File: config.mk
export PLATFORM = ihp-sg13g2
export DESIGN_NAME = alu_uart_loader
export DESIGN_NICKNAME = d
export VERILOG_FILES = /design/src/rtl/alu_uart_loader.sv
export SDC_FILE = /design/constraint.sdc
export NUM_CORES = 1
export LEC_CHECK = 0
export BUFFER_PORTS_ARGS = -buffer_cell sg13g2_buf_2
export CAP_MARGIN = 10
export CELL_PAD_IN_SITES_DETAIL_PLACEMENT = 2
export CELL_PAD_IN_SITES_GLOBAL_PLACEMENT = 2
export CORE_AREA = 18 18 109 112
export DETAILED_ROUTE_END_ITERATION = 8
export DIE_AREA = 0 0 127 130
export PLACE_DENSITY_LB_ADDON = 0.1
export SLEW_MARGIN = 25
export SYNTH_ARGS = -nofsm -noshare
export SYNTH_HDL_FRONTEND = slang
export SYNTH_SLANG_ARGS = --single-unit
export TNS_END_PERCENT = 1
File: constraint.sdc
create_clock -name clk -period 1.2 [get_ports clk]
set_input_delay 0.12 -clock clk [delete_from_list [all_inputs] [get_ports clk]]
set_output_delay 0.12 -clock clk [all_outputs]
set_load 0.01 [all_outputs]
File: src/rtl/alu_uart_loader.sv
// alu_uart_loader: collects operand A, operand B and opcode bytes from a UART, then returns the ALU result.
// Define ALU_IF_TIMEOUT_EN to compile in the inter-byte timeout that aborts a partial frame.
module alu_uart_loader #(
  parameter int NB_DATA        = 8,
  parameter int NB_OPCODE      = 6,
  parameter int TIMEOUT_CYCLES = 50000
) (
  input  logic                 clk,
  input  logic                 reset,
  input  logic [NB_DATA-1:0]   rx_data,
  input  logic                 rx_done,
  input  logic [NB_DATA-1:0]   alu_result,
  input  logic                 tx_busy,
  output logic [NB_DATA-1:0]   dato_a,
  output logic [NB_DATA-1:0]   dato_b,
  output logic [NB_OPCODE-1:0] opcode,
  output logic [NB_DATA-1:0]   tx_data,
  output logic                 tx_start,
  output logic                 timeout
);
  typedef enum logic [2:0] {RX_A, RX_B, RX_OP, WAIT_ALU, SEND} state_t;
  state_t               state_q, state_d;
  logic [NB_DATA-1:0]   a_q, a_d, b_q, b_d, tx_q, tx_d;
  logic [NB_OPCODE-1:0] op_q, op_d;
  logic                 start_q, start_d, to_q, to_d;
`ifdef ALU_IF_TIMEOUT_EN
  localparam int CW = $clog2(TIMEOUT_CYCLES + 1);
  localparam logic [CW-1:0] CNT_LAST = CW'(TIMEOUT_CYCLES - 1);
  logic [CW-1:0] cnt_q, cnt_d;
`endif
  always_comb begin
    state_d = state_q;
    a_d     = a_q;
    b_d     = b_q;
    op_d    = op_q;
    tx_d    = tx_q;
    start_d = 1'b0;
    to_d    = 1'b0;
    case (state_q)
      RX_A:     if (rx_done) begin a_d = rx_data; state_d = RX_B; end
      RX_B:     if (rx_done) begin b_d = rx_data; state_d = RX_OP; end
      RX_OP:    if (rx_done) begin op_d = rx_data[NB_OPCODE-1:0]; state_d = WAIT_ALU; end
      WAIT_ALU: begin tx_d = alu_result; state_d = SEND; end
      SEND:     if (!tx_busy) begin start_d = 1'b1; state_d = RX_A; end
      default:  state_d = RX_A;
    endcase
`ifdef ALU_IF_TIMEOUT_EN
    // Counter is zero outside the waits, so entering RX_B/RX_OP always starts from 0; rx_done wins over expiry.
    cnt_d = '0;
    if ((state_q == RX_B || state_q == RX_OP) && !rx_done) begin
      if (cnt_q == CNT_LAST) begin
        state_d = RX_A;
        to_d    = 1'b1;
      end else begin
        cnt_d = cnt_q + 1'b1;
      end
    end
`endif
  end
  always_ff @(posedge clk or posedge reset) begin
    if (reset) begin
      state_q <= RX_A;
      a_q     <= '0;
      b_q     <= '0;
      op_q    <= '0;
      tx_q    <= '0;
      start_q <= 1'b0;
      to_q    <= 1'b0;
`ifdef ALU_IF_TIMEOUT_EN
      cnt_q   <= '0;
`endif
    end else begin
      state_q <= state_d;
      a_q     <= a_d;
      b_q     <= b_d;
      op_q    <= op_d;
      tx_q    <= tx_d;
      start_q <= start_d;
      to_q    <= to_d;
`ifdef ALU_IF_TIMEOUT_EN
      cnt_q   <= cnt_d;
`endif
    end
  end
  assign dato_a   = a_q;
  assign dato_b   = b_q;
  assign opcode   = op_q;
  assign tx_data  = tx_q;
  assign tx_start = start_q;
  assign timeout  = to_q;
endmodule

File: ihp-sg13g2_excerpts/config.mk
# From ihp-sg13g2/config.mk (excerpt)
# The design's config.mk overrides what is set with ?=.
export DONT_USE_CELLS += \
sg13g2_lgcp_1 \
sg13g2_sighold \
sg13g2_slgcp_1 \
sg13g2_dfrbp_2
export CORE_MARGIN ?= 17.5
export PLACE_DENSITY ?= 0.65
export MIN_ROUTING_LAYER    ?= Metal2
export MAX_ROUTING_LAYER    ?= Metal5
File: ihp-sg13g2_excerpts/tech.lef
# From ihp-sg13g2/lef/sg13g2_tech.lef (excerpt)
LAYER Metal1
  TYPE ROUTING ;
  DIRECTION HORIZONTAL ;
  PITCH 0.42 ;
  WIDTH 0.16 ;
END Metal1
LAYER Metal2
  TYPE ROUTING ;
  DIRECTION VERTICAL ;
  PITCH 0.48 ;
  WIDTH 0.20 ;
END Metal2
LAYER Metal3
  TYPE ROUTING ;
  DIRECTION HORIZONTAL ;
  PITCH 0.42 ;
  WIDTH 0.20 ;
END Metal3
LAYER Metal4
  TYPE ROUTING ;
  DIRECTION VERTICAL ;
  PITCH 0.48 ;
  WIDTH 0.20 ;
END Metal4
LAYER Metal5
  TYPE ROUTING ;
  DIRECTION HORIZONTAL ;
  PITCH 0.42 ;
  WIDTH 0.20 ;
END Metal5
# From ihp-sg13g2/lef/sg13g2_stdcell.lef (excerpt)
SITE CoreSite
  CLASS CORE ;
  SIZE 0.48 BY 3.78 ;
END CoreSite
File: ihp-sg13g2_excerpts/setRC.tcl
# From ihp-sg13g2/setRC.tcl (excerpt)
# kohm/um and pF/um, for estimates until the routed wires are extracted.
set_layer_rc -layer Metal2 -resistance 2.53519E-03 -capacitance 1.69121E-04
set_layer_rc -layer Metal3 -resistance 1.54329E-03 -capacitance 1.82832E-04
set_layer_rc -layer Metal4 -resistance 6.31424E-04 -capacitance 1.66454E-04
set_layer_rc -layer Metal5 -resistance 6.84051E-04 -capacitance 8.57431E-05
set_wire_rc -signal -resistance 2.07259E-03 -capacitance 1.73072E-04
set_wire_rc -clock -resistance 2.48603E-03 -capacitance 1.44812E-04
File: ihp-sg13g2_excerpts/cells.lib
/* An excerpt, not the whole library; the values are those that the flow read. Cells: for some kinds
   of gate, the type with the most instances after synthesis (run 1). Some cells of the worst setup
   path after synthesis (run 1) are included. Delay tables are given for some arcs of that path, cut
   to the rows and columns near its slews and loads. Of an arc's conditions, only those that set its
   delay on the path are kept. Other cells, attributes and tables are omitted. */
/* ihp-sg13g2/lib/sg13g2_stdcell_typ_1p20V_25C.lib */
library (sg13g2_stdcell_typ_1p20V_25C) {
  delay_model : table_lookup;
  capacitive_load_unit (1,pf);
  leakage_power_unit : "1pW";
  time_unit : "1ns";
  voltage_unit : "1V";
  nom_temperature : 25;
  nom_voltage : 1.2;
  operating_conditions (sg13g2_stdcell_typ_1p20V_25C) {
    process : 1;
    temperature : 25;
    voltage : 1.2;
  }
  lu_table_template (TIMING_DELAY_7x7ds1) {
    variable_1 : input_net_transition;
    variable_2 : total_output_net_capacitance;
  }
  cell (sg13g2_dfrbpq_1) {
    area : 48.9888;
    cell_leakage_power : 510.516;
    pin (Q) {
      direction : "output";
      function : "IQ";
      timing () {
        related_pin : "CLK";
        timing_sense : non_unate;
        timing_type : rising_edge;
        cell_fall (TIMING_DELAY_7x7ds1) {
          index_1 ("0.0186, 0.0966");
          index_2 ("0.001, 0.0234, 0.039");
          values ( \
            "0.154285, 0.209118, 0.243731", \
            "0.191894, 0.246853, 0.281603" \
          );
        }
      }
    }
    pin (CLK) {
      direction : "input";
      capacitance : 0.00276968;
    }
    pin (D) {
      direction : "input";
      capacitance : 0.00141962;
    }
    pin (RESET_B) {
      direction : "input";
      capacitance : 0.00508666;
    }
    ff (IQ,IQN) {
      clear : "RESET_B'";
      clocked_on : "CLK";
      next_state : "D";
    }
  }
  cell (sg13g2_inv_1) {
    area : 5.4432;
    cell_leakage_power : 63.0032;
    pin (Y) {
      direction : "output";
      function : "!(A)";
    }
    pin (A) {
      direction : "input";
      capacitance : 0.00286745;
    }
  }
  cell (sg13g2_mux2_1) {
    area : 18.144;
    cell_leakage_power : 246.339;
    pin (X) {
      direction : "output";
      function : "(!S*A0)+(S*A1)";
      timing () {
        related_pin : "S";
        timing_sense : negative_unate;
        timing_type : combinational;
        when : "(A0 * !A1)";
        cell_fall (TIMING_DELAY_7x7ds1) {
          index_1 ("0.174, 0.3294");
          index_2 ("0.001, 0.0234, 0.039");
          values ( \
            "0.193266, 0.259153, 0.295551", \
            "0.223782, 0.289763, 0.326061" \
          );
        }
      }
    }
    pin (A0) {
      direction : "input";
      capacitance : 0.00278055;
    }
    pin (A1) {
      direction : "input";
      capacitance : 0.00288461;
    }
    pin (S) {
      direction : "input";
      capacitance : 0.00505031;
    }
  }
  cell (sg13g2_nand2_1) {
    area : 7.2576;
    cell_leakage_power : 81.2456;
    pin (Y) {
      direction : "output";
      function : "!(A*B)";
    }
    pin (A) {
      direction : "input";
      capacitance : 0.00288593;
    }
    pin (B) {
      direction : "input";
      capacitance : 0.00297812;
    }
  }
  cell (sg13g2_nand2b_2) {
    area : 14.5152;
    pin (Y) {
      direction : "output";
      function : "!(!A_N*B)";
      timing () {
        related_pin : "A_N";
        timing_sense : positive_unate;
        timing_type : combinational;
        cell_fall (TIMING_DELAY_7x7ds1) {
          index_1 ("0.0186, 0.0966, 0.174");
          index_2 ("0.001, 0.0468");
          values ( \
            "0.0842136, 0.188233", \
            "0.122387, 0.226631", \
            "0.148539, 0.254066" \
          );
        }
      }
    }
    pin (A_N) {
      direction : "input";
      capacitance : 0.00219968;
    }
    pin (B) {
      direction : "input";
      capacitance : 0.00561566;
    }
  }
  cell (sg13g2_nor3_2) {
    area : 16.3296;
    pin (Y) {
      direction : "output";
      function : "!(A+B+C)";
      timing () {
        related_pin : "C";
        timing_sense : negative_unate;
        timing_type : combinational;
        cell_rise (TIMING_DELAY_7x7ds1) {
          index_1 ("0.0186, 0.0966");
          index_2 ("0.001, 0.0468");
          values ( \
            "0.0462979, 0.253526", \
            "0.0695274, 0.282839" \
          );
        }
      }
    }
    pin (A) {
      direction : "input";
      capacitance : 0.00575969;
    }
    pin (B) {
      direction : "input";
      capacitance : 0.0057518;
    }
    pin (C) {
      direction : "input";
      capacitance : 0.00557185;
    }
  }
}
# Yosys cells after proc, flatten, opt, wreduce, memory -nomap -nowiden

Cells that the tools add are included.
W data, S select, Z words.

Equality and inequality tests: 8
Reduce and logical (&&, ||, !) cells: 5
Mux-type cells: 7

Operator list:

| operator             | number |
|---|---|
| $pmux W3 S5          | 1 |
| $mux W3              | 4 |
| $ne A2 B2 Y1 const B | 4 |
| $eq A3 B2 Y1 const B | 2 |
| $reduce_and A2 Y1    | 3 |
| $reduce_and A4 Y1    | 1 |
| $eq A3 B1 Y1 const B | 1 |
| $eq A3 B3 Y1 const B | 1 |
| $logic_not A3 Y1     | 1 |
| $mux W1              | 2 |

Bits of input ports: 20
Output and inout bits: 32
Bits in registers: 34
Word-level logic and storage cells: 26

# Logic depth before layout (Yosys ltp)

Gate-level depths: netlist (run 1).

Depth after elaboration: 3
Mapped depth: 3
Mapped depth without buffers: 3

# Least setup slack after synthesis (run 1)

No wires, ideal clock.

Path type: flip-flop to flip-flop
Start: register state_q[0]
End: register op_q[0], in the netlist opcode[0]
Setup time: 0.122 ns
Cell stages (with the launch flop): 4
Period minus slack after synthesis: 0.807 ns
Path buffers: 0
Path slack: 0.393 ns
Data required time: 1.078 ns
Data arrival time: 0.686 ns
Path through: dfrbpq_1 > nand2b_2 > nor3_2 > mux2_1

Cells in the longest elaborated chain, start to end: 2

RTL lines:

| item                        | RTL line | text |
|---|---|---|
| from (decl)                 | 22       | `state_t state_q, state_d;` |
| from (signal assigned)      | 73       | `state_q <= state_d;` |
| $eq A3 B2 Y1                | 39       | `case (state_q)` |
| $reduce_and A2 Y1 (no line) | -        |  |
| to (signal assigned)        | 76       | `op_q <= op_d;` |
| to (decl)                   | 24       | `logic [NB_OPCODE-1:0] op_q, op_d;` |

No other way between the ends.
A chain may end at the register's enable or synchronous reset.

# Worst setup path after layout (run 1)

Start: register state_q[0]
End: register op_q[3], in the netlist opcode[3]

The elaborated chain is that of the path after synthesis.

# Use of the excerpt's cells after synthesis (run 1)

Instances and area:

| cell type        | number | area (µm²) |
|---|---|---|
| dfrbpq_1         | 34     | 1665.6 |
| mux2_1           | 30     | 544.3 |
| nand2_1          | 3      | 21.8 |
| inv_1            | 3      | 16.3 |
| nor3_2           | 1      | 16.3 |
| nand2b_2         | 1      | 14.5 |
| other types (10) | 14     | 134.3 |
| all cells        | 86     | 2413.2 |

# Worst setup path after synthesis (run 1), arc by arc

No wires, ideal clock.

Path type: flip-flop to flip-flop
Launch clock arrival: 0.0000 ns

Arcs:

| cell type | pins   | edge in and out | input transition (ns) | load capacitance (pF) | arc delay (ns) | output arrival (ns) |
|---|---|---|---|---|---|---|
| dfrbpq_1  | CLK->Q | rise->fall      | 0.0000                | 0.0130                | 0.1746         | 0.1746 |
| nand2b_2  | A_N->Y | fall->fall      | 0.0488                | 0.0084                | 0.1159         | 0.2904 |
| nor3_2    | C->Y   | fall->rise      | 0.0486                | 0.0306                | 0.1906         | 0.4810 |
| mux2_1    | S->X   | rise->fall      | 0.2249                | 0.0014                | 0.2045         | 0.6856 |

Data arrival time: 0.6856 ns
Data required time: 1.0782 ns
Path slack: 0.3926 ns

==> results by stage, run 1 <==
Outcome:
- The flow ran to the end, and the final reports show no timing, DRC or antenna violations.

Route:
- The pre-antenna-repair detailed-routing pass consisted of 2 iterations.
- The violation count after the first detailed-routing iteration is 20.
- For this block, the via count after detailed routing is 861.
- The total DRC errors in the routed layout is 0.
- Once detail routing completed, the nets flagged for antenna violations numbered 0.
- The post-detailed-route wirelength per cell is 33.1 um.
- The routed design has 5170 um of wire.
- The average vias per placed instance is 5.52.

Final layout:
- Compared with the post-synthesis result, the final layout area differs by 27.0%.
- The fraction of final layout cells sized beyond drive strength 1 is 41.7%.
- The library cell used most frequently in the layout, excluding fill and tap cells, is sg13g2_buf_2.
- The finished layout cell area is 3060 sq um.
- Leaving out fill and tap cells, the most frequent cells in the layout are sg13g2_buf_2, sg13g2_dfrbpq_1, sg13g2_mux2_1.
- The count of nets after finishing is 172.
- The number of antenna diodes in the final layout is 0.

Worst setup path:
- The worst endpoint required time is 1300 ps.
- The critical path goes through nand2b_2, nor3_2, buf_1, mux2_1.
- Counting buffers and inverters, the worst setup path is 4 cells deep.
- The cell with the largest stage delay on the worst path is sg13g2_dfrbpq_1.
- The highest cell delay on the worst timing path is 210 ps.
- STA classifies the critical path startpoint as a flop.
- The depth of the worst register-to-register path is 4.
- The type of the worst setup path is flop to flop.
- The data arrival time at the worst-slack endpoint is 1030 ps.
- The launching element of the worst setup path is state_q[0]$_DFFE_PP0P_.
- The critical path ends at opcode[3]$_DFFE_PP0P_.
- The count of buffering cells on the critical path with inverters included is 1.
- The cell family with the largest share of critical-path delay is flip-flops.
- In this run the critical register-to-register path is launched from state_q[0]$_DFFE_PP0P_.
- The worst reg-to-reg setup slack is 280 ps.
- The kind of end point of the critical path is a flop.
- Of all nets on the critical path, the largest fanout is 6.
- The reg-to-reg endpoint is opcode[3]$_DFFE_PP0P_.

Yosys:
- The net count after synthesis is 106.
- The post-synthesis sequential element count is 34.
- Averaged over all synthesized cells, the footprint is 28.1 sq um.
- The cell area after synthesis is 2410 sq um.
- The number of cells produced by synthesis is 86.
- For this run, the number of Yosys warnings is 1.
- For this run, the register share of the synthesized area comes to 69.0%.
- The distinct cell type count of the synthesized netlist is 16.

GRT:
- The pin count of the biggest net entering global routing is 9.
- The Metal2 demand-to-capacity share in global routing is 11.6%.
- The number of global-route vias before repair came to 985.
- The global-route track usage on Metal4 is 0%.
- Metal2 is the most crowded layer.
- The initial antenna violation count is 0.
- The residual overflow from global routing is 0.
- Global routing consumed, on the Metal3 layer, 6.81% of the routing resources.
- The wire length of the first global-routing pass is 7620 um.
- The global router's overall resource usage is 4.47%.

Floorplan:
- Row generation in the floorplan step produced 24 rows.
- The full die area is 16500 sq um.
- The tap cell count is 0.
- Measured along the y axis, the die boundary spans 130 um.
- The core area is 8230 sq um.
- For this configuration, the core starts out at a cell density of 29.3%.
- The number of top-level pins is 52.
- The horizontal extent of the die is 127 um.

Clock tree:
- The later-pin clock latency in the skew report is 220 ps.
- Buffers added to address setup during post-CTS repair amount to 0.
- The number of buffers created by CTS is 9.
- In this run, post-CTS repair resized a total of 0 instances.
- The maximum level of the CTS H-tree is 3.
- For this design, the CTS-stage hold fixing added 0 buffers.
- The CTS tree is done.
- Counting every sink on the clock net gives 34.
- The post-CTS clock slew at the launch and capture registers of the worst setup and hold paths is 40 ps.
- The clock passes through at most 2 buffers.
- The tree is rooted in a sg13g2_buf_4.

Flow run:
- Across the run, the number of max-cap violations was 0.

Power:
- The power consumption is 4170 uW.
- The leakage component of the power is 0.334 uW.
- Dividing total power by cell area gives a power density of 1360 nW/um^2.
- IR analysis of the VDD net gives a maximum drop of 0.00767 V.

Worst hold path:
- The min-delay analysis places its worst path in the category input pin to flop.
- The worst hold path begins at tx_busy.

Placement:
- Summing all placed instances gives a cell area of 2900 sq um.
- The worst-case setup slack after placement is 269 ps.
- The detailed placer's ending HPWL is 4080 um.
- At the end of routability-driven placement, the weighted congestion stood at 0.492.
- The count of buffers added on input and output ports is 50.

Timing:
- In this run the tightest slew margin relative to its limit is 90.8%.
- The max-fanout violation count is 0.
- After routing, the total negative slack on setup checks comes to 0 ps.
- The number of failing setup endpoints in the final timing report is 0.
- Setup repair after global routing left no endpoint under its margin.
- The final critical path time including I/O delays and setup is 925 ps.
- The final worst slack is 275 ps.
- The maximum clock frequency is 1080 MHz.
- In the finished design, the share of the clock period the worst path needs comes to 77.1%.
- The actual transition at the worst max-transition pin is 232 ps.
- The hold violation count in the final report came to 0.
- The worst clock skew on the final layout is 2.04 ps.
- The count of pins over their slew limit is 0.
cell type report:
type	instances	area, sq um
clock buffer	9	131
clock inverter	6	32.7
fill	554	5170
inverter	3	16.3
multi-input combinational	46	708
sequential	34	1670
tie	1	7.26
timing repair buffer	57	504
registers in the layout, summed over array words and instances, names as in the netlist:
name / count
tx_start: 1
opcode: 6
dato_a: 8
state_q: 3
tx_data: 8
dato_b: 8
per-layer routing:
layer	wire (um)	share of wire, %
Metal4	0	0
Metal2	2970	57
Metal3	2200	43
Metal5	0	0
cells in the mapped netlist:
cell              n  area share [%]
sg13g2_a21oi_1    2            0.75
sg13g2_buf_1      1            0.30
sg13g2_buf_2      1            0.38
sg13g2_dfrbpq_1  34              69
sg13g2_inv_1      3            0.68
sg13g2_mux2_1    30              23
sg13g2_nand2_1    3            0.90
sg13g2_nand2_2    2            0.90
sg13g2_nand2b_1   1            0.38
sg13g2_nand2b_2   1            0.60
sg13g2_nand3b_1   1            0.53
sg13g2_nor2_1     2            0.60
sg13g2_nor2b_2    2             1.1
sg13g2_nor3_2     1            0.68
sg13g2_o21ai_1    1            0.38
sg13g2_tielo      1            0.30
worst min-delay path by stage:
stage                         endpoint  slack, ps  depth (start not counted)
finish              tx_start$_DFF_PP0_         20                          2
global route        tx_start$_DFF_PP0_          2                          2
CTS                 tx_start$_DFF_PP0_         10                          2
detailed placement  tx_start$_DFF_PP0_        250                          2
global placement    tx_start$_DFF_PP0_        250                          2
floorplan           tx_start$_DFF_PP0_        180                          1
cells by family after synthesis:
| family | count (synthesis) | share of synthesized area (%) |
|---|---|---|
| AOI/OAI and AO/OA | 3 | 1.13 |
| buffers and inverters | 5 | 1.35 |
| DFF | 34 | 69.0 |
| muxes | 30 | 22.6 |
| other | 1 | 0.301 |
| and+or+nand+nor | 13 | 5.64 |
report_power, final:
group	internal, uW	switching (uW)
clock network	289	271
logic	662	470
registers	2290	189
total	3240	930
through the flow:
step                instances  hold slack [ps]  utilization [%]
finish                    156             18.8             37.2
global route              156             1.93             37.2
CTS                       156             10.8             37.2
detailed placement        141              246             35.3
global placement          141              246             35.3
floorplan                  86              176                -
(Power assumes the default switching activity.)
==> run 2, diff against run 1 <==
- clock period: 1.2 -> 0.8 ns (I/O delays scaled with it)
==> run 2 against run 1 <==
- register-to-register slack got worse by 300 ps
- sequential share of layout area fell by 2.9 points
- highest routed layer unchanged
- first-iteration DRC count rose to 2.8 times the previous value
- fmax rose by 12%
- the run now ends with negative setup slack unresolved
- critical path type unchanged
==> results by stage, run 2 (same netlist as run 1, synthesis figures left out) <==
Worst setup path:
- STA classifies the critical path endpoint as a flop.
- The launching element of the worst setup path is state_q[0]$_DFFE_PP0P_.
- The worst reg-to-reg setup slack is -30 ps.
- The data arrival time at the worst-slack endpoint is 940 ps.
- The type of origin of the critical path is a flop.
- The worst endpoint required time is 910 ps.
- The reg-to-reg endpoint is opcode[4]$_DFFE_PP0P_.
- The number of cells on the worst reg-to-reg path is 4.
- The source of the worst register-to-register timing path is state_q[0]$_DFFE_PP0P_.
- The destination of the critical timing path is opcode[4]$_DFFE_PP0P_.
- In this run the worst path has a maximum fanout of 5.
- The type of the worst setup path is flop to flop.

Power:
- The worst-case IR drop observed on VDD is 0.0108 V.
- The share of power burned in combinational logic is 29.0%.
- The net switching share of the total power is 22.4%.
- The cell-internal power is 5000 uW.
- For this design the ratio of total power to cell area is 1990 nW/um^2.
- The power consumption is 6450 uW.
- The part of the total power dissipated in sequential elements is 57.6%.
- The part of the total power dissipated in the clock network is 13.4%.
- The net load switching power is 1450 uW.
- In this run the static leakage power is 0.328 uW.

Timing:
- The count of pins over their slew limit is 0.
- The clock arrives with 1.62 ps of skew.
- In the final timing run, aggregate negative setup slack is -111 ps.
- The worst pin sits at a relative slew slack of 90.8%.
- The max-fanout violation count is 0.
- Of the available clock period, the critical path in the final layout requires 104%.
- The hold violation count in the final report is 0.
- Once routing completed, OpenROAD measured the worst setup slack at -28.6 ps.
- Derived from the worst setup path, the maximum achievable clock frequency is 1210 MHz.
- Setup violations remaining at the end of the flow were counted as 7.
- Setup repair after global routing could not meet its margin everywhere.
- The actual transition at the worst max-transition pin is 230 ps.
- The final critical path time including I/O delays and setup is 829 ps.

Clock tree:
- The number of buffers between clock root and the deepest sink is 2.
- The post-CTS clock slew at the launch and capture registers of the worst setup and hold paths is 40 ps.
- The CTS tree is done.
- The cell at the root of the clock tree is sg13g2_buf_4.
- The maximum level of the CTS H-tree is 3.
- The later-pin clock latency in the skew report is 230 ps.
- The clock sink count is 34.
- In this run, CTS created clock tree buffers numbering 9.

Floorplan:
- Once the floorplan was initialized, standard cells occupied 29.3% of the core.
- During tapcell insertion the tool placed 0 well taps.
- The number of top-level pins is 52.
- The cell row count is 24.
- The horizontal extent of the die is 127 um.
- In this run the standard cell core region covers 8230 sq um.
- The full die area is 16500 sq um.
- In this run the vertical extent of the chip is 130 um.

Final layout:
- In the final layout, the share of cells above drive strength 1 is 45.5%.
- The layout-stage area growth over the synthesis result is 34.4%.
- The library cells used most frequently in the layout, excluding fill and tap cells, are sg13g2_buf_2, sg13g2_dfrbpq_1, sg13g2_mux2_1.
- The most frequent standard cell in the layout excluding fill and tap cells is sg13g2_buf_2.
- After the last flow step, the layout net total stands at 183.
- The number of inserted diodes is 0.

Placement:
- The routability-driven placement congestion ratio is 0.522.
- Detailed placement ended at an HPWL of 4180 um.
- The quantity of I/O buffers inserted on ports is 50.

Flow run:
- The count of max-cap constraint violations is 0.

Outcome:
- The final reports fail on negative setup slack.
- The flow ran to the end, but the final reports show violations.

GRT:
- The number of global-route vias before repair is 1115.
- The initial antenna violation count came to 0.
- The first global-routing pass estimated 8310 um of wire.
- Global routing consumed, over all layers together, 4.91% of the routing resources.
- After global routing the overflow that remains totals 0.
- The pin count of the biggest net entering global routing is 9.

Route:
- The detail route stage leaves a number of antenna-violating nets equal to 0.
- The violation count after the first detailed-routing iteration is 56.
- The average vias per placed instance is 5.50.
- After detailed routing, the wire length on Metal2 is 2880 um.
- The Metal4 layer wire length in the routed design is 0 um.
- The detailed-route wire length is 5310 um.
- The highest metal layer carrying signal wires in the routed design is Metal3.
- The number of optimization iterations in the first detailed-route pass is 4.
- After detailed routing, the number of remaining DRC violations is 0.
- The post-detailed-route wirelength per cell is 31.8 um.
- The total via count after detailed routing is 919.
- Detailed routing placed a total of 2430 um of wire on Metal3.

Worst hold path:
- The worst min-delay path category is input pin to flop.
==> run 2: routing by layer <==
layer	vias to the layer above	global-route usage, %
Metal4	0	0
Metal2	437	11.8
Metal3	0	8.21
Metal5	-	0
Metal1	482	-
==> run 2: stage by stage <==
step	cell area (sq um)	setup WS, ps	instances	util [%]	hold slack (ps)
2_1_floorplan	2410	-7.39	86	-	136
3_3_place_gp	3060	1.33	151	37.2	206
3_5_place_dp	3060	-29.4	151	37.2	212
4_1_cts	3240	-34.3	167	39.4	27.1
5_1_grt	3240	-72.9	167	39.4	5.26
6_report	3240	-28.6	167	39.4	41.9
==> run 2: area by class of cell <==
class | count | area (sq um)
Timing Repair Buffer | 68 | 677
Sequential cell | 34 | 1670
Clock inverter | 6 | 32.7
Tie cell | 1 | 7.26
Inverter | 3 | 18.1
Multi-Input combinational cell | 46 | 708
Clock buffer | 9 | 131
Fill cell | 538 | 4990
==> run 2: worst min path at each step <==
stage | start | to | cells past startpoint | slack, ps
global placement | tx_busy | tx_start$_DFF_PP0_ | 2 | 210
detailed placement | tx_busy | tx_start$_DFF_PP0_ | 2 | 210
floorplan | tx_busy | tx_start$_DFF_PP0_ | 1 | 140
CTS | alu_result[7] | tx_data[7]$_DFFE_PP0P_ | 2 | 30
finish | alu_result[2] | tx_data[2]$_DFFE_PP0P_ | 2 | 40
global route | alu_result[4] | tx_data[4]$_DFFE_PP0P_ | 2 | 5
==> run 2: power by group through the flow <==
| stage | Clock (uW) | Combinational (uW) | Sequential [uW] |
|---|---|---|---|
| 6_report | 862 | 1870 | 3720 |
| 3_3_place_gp | 0 | 1880 | 3740 |
| 5_1_grt | 988 | 2040 | 3800 |
| 3_5_place_dp | 0 | 1920 | 3750 |
| 2_1_floorplan | 0 | 779 | 3850 |
| 4_1_cts | 896 | 1930 | 3730 |
==> run 2: timing repair <==
action	CTS	global route
setup buffers	0	0
gates resized for setup	1	1
endpoints found under the setup margin	15	30
hold endpoints to repair	1	0
hold buffers	1	0
pin swaps	0	0
==> run 2: critical path: stages, from the launching register on <==
cell and delay, ps:
sg13g2_dfrbpq_2 190, sg13g2_nand2b_2 120, sg13g2_nor3_2 120, sg13g2_buf_8 120
sg13g2_mux2_1 160
==> run 3, diff against run 2 <==
- SKIP_CTS_REPAIR_TIMING: not set -> 1
==> run 3 against run 2 <==
- sequential share of layout area fell by 0.23 points
- global-route usage barely moved
- final area rose by 0.45%
- worst hold slack did not move
- the flow still finishes with violations (negative setup slack)
- via count rose by 1.1%
- combinational power barely moved
- critical path depth did not move
- cell count rose by 1.2%
- sequential cell count did not move
==> results by stage, run 3 (same netlist as run 1, synthesis figures left out) <==
Route:
- The post-detailed-route wirelength per cell is 31.6 um.
- Once detail routing completed, the nets flagged for antenna violations numbered 0.
- The first TritonRoute pass finished after 4 iterations.
- The final route contains 929 vias.
- After the first detailed-routing iteration, the DRC count stood at 55.
- The total DRC errors in the routed layout is 0.
- The detailed-route wire length is 5350 um.
- The average vias per placed instance is 5.50.

Final layout:
- The finished layout cell area is 3260 sq um.
- The most frequent standard cell in the layout excluding fill and tap cells is sg13g2_buf_2.
- The number of inserted diodes is 0.
- Cells with a size suffix above 1 make up 45.0% of the layout.
- Relative to the synthesized area, the layout overhead comes to 35.0%.
- The final cell count without fillers is 169.
- The final cell utilization of the core is 39.6%.
- The number of fill cells is 538.
- The count of nets after finishing is 185.
- In the layout the commonest cells are sg13g2_buf_2, sg13g2_dfrbpq_1, sg13g2_mux2_1.

Clock tree:
- The CTS tree is done.
- After clock tree synthesis, the clock-pin slew on the worst setup and hold paths is 40 ps.
- The number of buffers between clock root and the deepest sink is 2.
- The clock sink count is 34.
- TritonCTS created 9 clock buffers.
- The maximum level of the CTS H-tree is 3.
- Clock tree synthesis selected as its root buffer the cell sg13g2_buf_4.
- The later-pin clock latency in the skew report is 230 ps.

Timing:
- The final worst slack is -45.1 ps.
- The headroom to the max-slew limit is 90.8%.
- Counting I/O delays and the setup requirement, the final critical path takes 845 ps.
- The count of pins over their slew limit is 0.
- The number of failing setup endpoints in the final timing report is 14.
- For the pin with the worst max-slew slack, the measured transition is 230 ps.
- The maximum clock frequency is 1180 MHz.
- In the final timing run, aggregate negative setup slack is -266 ps.
- The share of the cycle needed by the critical path after routing is 106%.
- Setup repair after global routing could not meet its margin everywhere.
- The max-fanout violation count is 0.
- The worst clock skew on the final layout is 1.61 ps.
- The hold violation count in the final report came to 0.

GRT:
- The initial antenna violation count came to 0.
- For this run, the total global-route usage over all layers was measured as 4.92%.
- Entering global routing, the biggest net connects 9 pins.
- The first global-routing pass estimated 8320 um of wire.
- The residual overflow from global routing is 0.
- The number of global-route vias before repair is 1115.

Worst hold path:
- The end point of the worst hold path is tx_data[2]$_DFFE_PP0P_.
- The worst min-delay path category is input pin to flop.
- The start point of the worst hold path is alu_result[2].
- Counting instances, the worst hold path has a depth of 2.

Worst setup path:
- The worst register-to-register path ends at opcode[4]$_DFFE_PP0P_.
- The depth of the worst register-to-register path is 4.
- In this run the critical register-to-register path is launched from state_q[0]$_DFFE_PP0P_.
- The worst endpoint required time is 910 ps.
- The maximum net fanout on the critical path is 5.
- The type of origin of the critical path is a flop.
- The worst setup path is captured at a flop.
- The worst reg-to-reg setup slack is -50 ps.
- Data arrives at the worst endpoint at 960 ps.
- The type of the worst setup path is flop to flop.

Power:
- Overall power consumption after layout is estimated at 6470 uW.
- Of the total power, the clock network draws 13.3%.
- The worst supply voltage drop on vdd is 0.0108 V.
- The areal power density over the cells is 1990 nW/um^2.
- The net load switching power is 1460 uW.
- Net switching is 22.5% of the power.
- For this design the static power due to leakage is 0.327 uW.
- The cell-internal power is 5010 uW.
- Combinational logic burns 29.2% of the power.
- The part of the total power dissipated in sequential elements is 57.4%.

Floorplan:
- The die covers 16500 sq um.
- During tapcell insertion the tool placed 0 well taps.
- For this configuration, the core starts out at a cell density of 29.3%.
- The die span in y is 130 um.
- The core area is 8230 sq um.
- The cell row count is 24.
- 52 I/O pins were placed.
- The floorplan step set the die width to 127 um.

Outcome:
- The final reports fail on negative setup slack.
- The run finished, with violations left.

Placement:
- The instance count after placement with tap cells included is 151.
- The routability-driven placement congestion ratio is 0.522.
- The placed cell area is 3060 sq um.
- The quantity of I/O buffers inserted on ports is 50.
- The HPWL after detailed placement is 4180 um.

Flow run:
- The tool flagged a number of max-cap violations equal to 0.
-- run 3: per-layer routing --
layer	part of all wire (%)	global-route usage [%]	up-vias	routed length [um]
Metal4	0	0	0	0
Metal3	46	8.23	0	2440
Metal2	54	11.8	444	2900
Metal1	-	-	485	-
Metal5	0	0	-	0
-- run 3: how the worst max path moves through the flow --
stage | start | slack, ps | cells past startpoint | endpoint
floorplan | state_q[0]$_DFFE_PP0P_ | -7 | 3 | opcode[0]$_DFFE_PP0P_
global placement | state_q[0]$_DFFE_PP0P_ | 1 | 5 | dato_b[7]$_DFFE_PP0P_
detailed placement | state_q[0]$_DFFE_PP0P_ | -30 | 4 | opcode[4]$_DFFE_PP0P_
CTS | state_q[0]$_DFFE_PP0P_ | -40 | 4 | opcode[4]$_DFFE_PP0P_
global route | state_q[0]$_DFFE_PP0P_ | -80 | 4 | opcode[4]$_DFFE_PP0P_
finish | state_q[0]$_DFFE_PP0P_ | -50 | 4 | opcode[4]$_DFFE_PP0P_
-- run 3: metrics by stage --
| step | hold WS [ps] | setup WS (ps) |
|---|---|---|
| finish | 41.9 | -45.1 |
| global placement | 206 | 1.33 |
| CTS | -40.4 | -44.7 |
| detailed placement | 212 | -29.4 |
| global route | 5.26 | -83.3 |
| floorplan | 136 | -7.39 |
-- run 3: layout make-up --
class | count | area, sq um | share of cell area [%]
Clock buffer | 9 | 131 | 4.01
Inverter | 3 | 18.1 | 0.557
Sequential cell | 34 | 1670 | 51.3
Timing Repair Buffer | 70 | 691 | 21.2
Clock inverter | 6 | 32.7 | 1.00
Tie cell | 1 | 7.26 | 0.223
Multi-Input combinational cell | 46 | 708 | 21.7
-- run 3: power groups by stage --
stage / Sequential (uW) / Combinational [uW] / Clock, uW
2_1_floorplan: 3850 / 779 / 0
6_report: 3720 / 1890 / 862
3_3_place_gp: 3740 / 1880 / 0
3_5_place_dp: 3750 / 1920 / 0
4_1_cts: 3730 / 1930 / 896
5_1_grt: 3800 / 2060 / 988
-- run 3: critical path, cell delays in order, from the launching register on --
cell             delay [ps]
sg13g2_dfrbpq_2         190
sg13g2_nand2b_2         120
sg13g2_nor3_2           140
sg13g2_buf_8            120
sg13g2_mux2_1           160
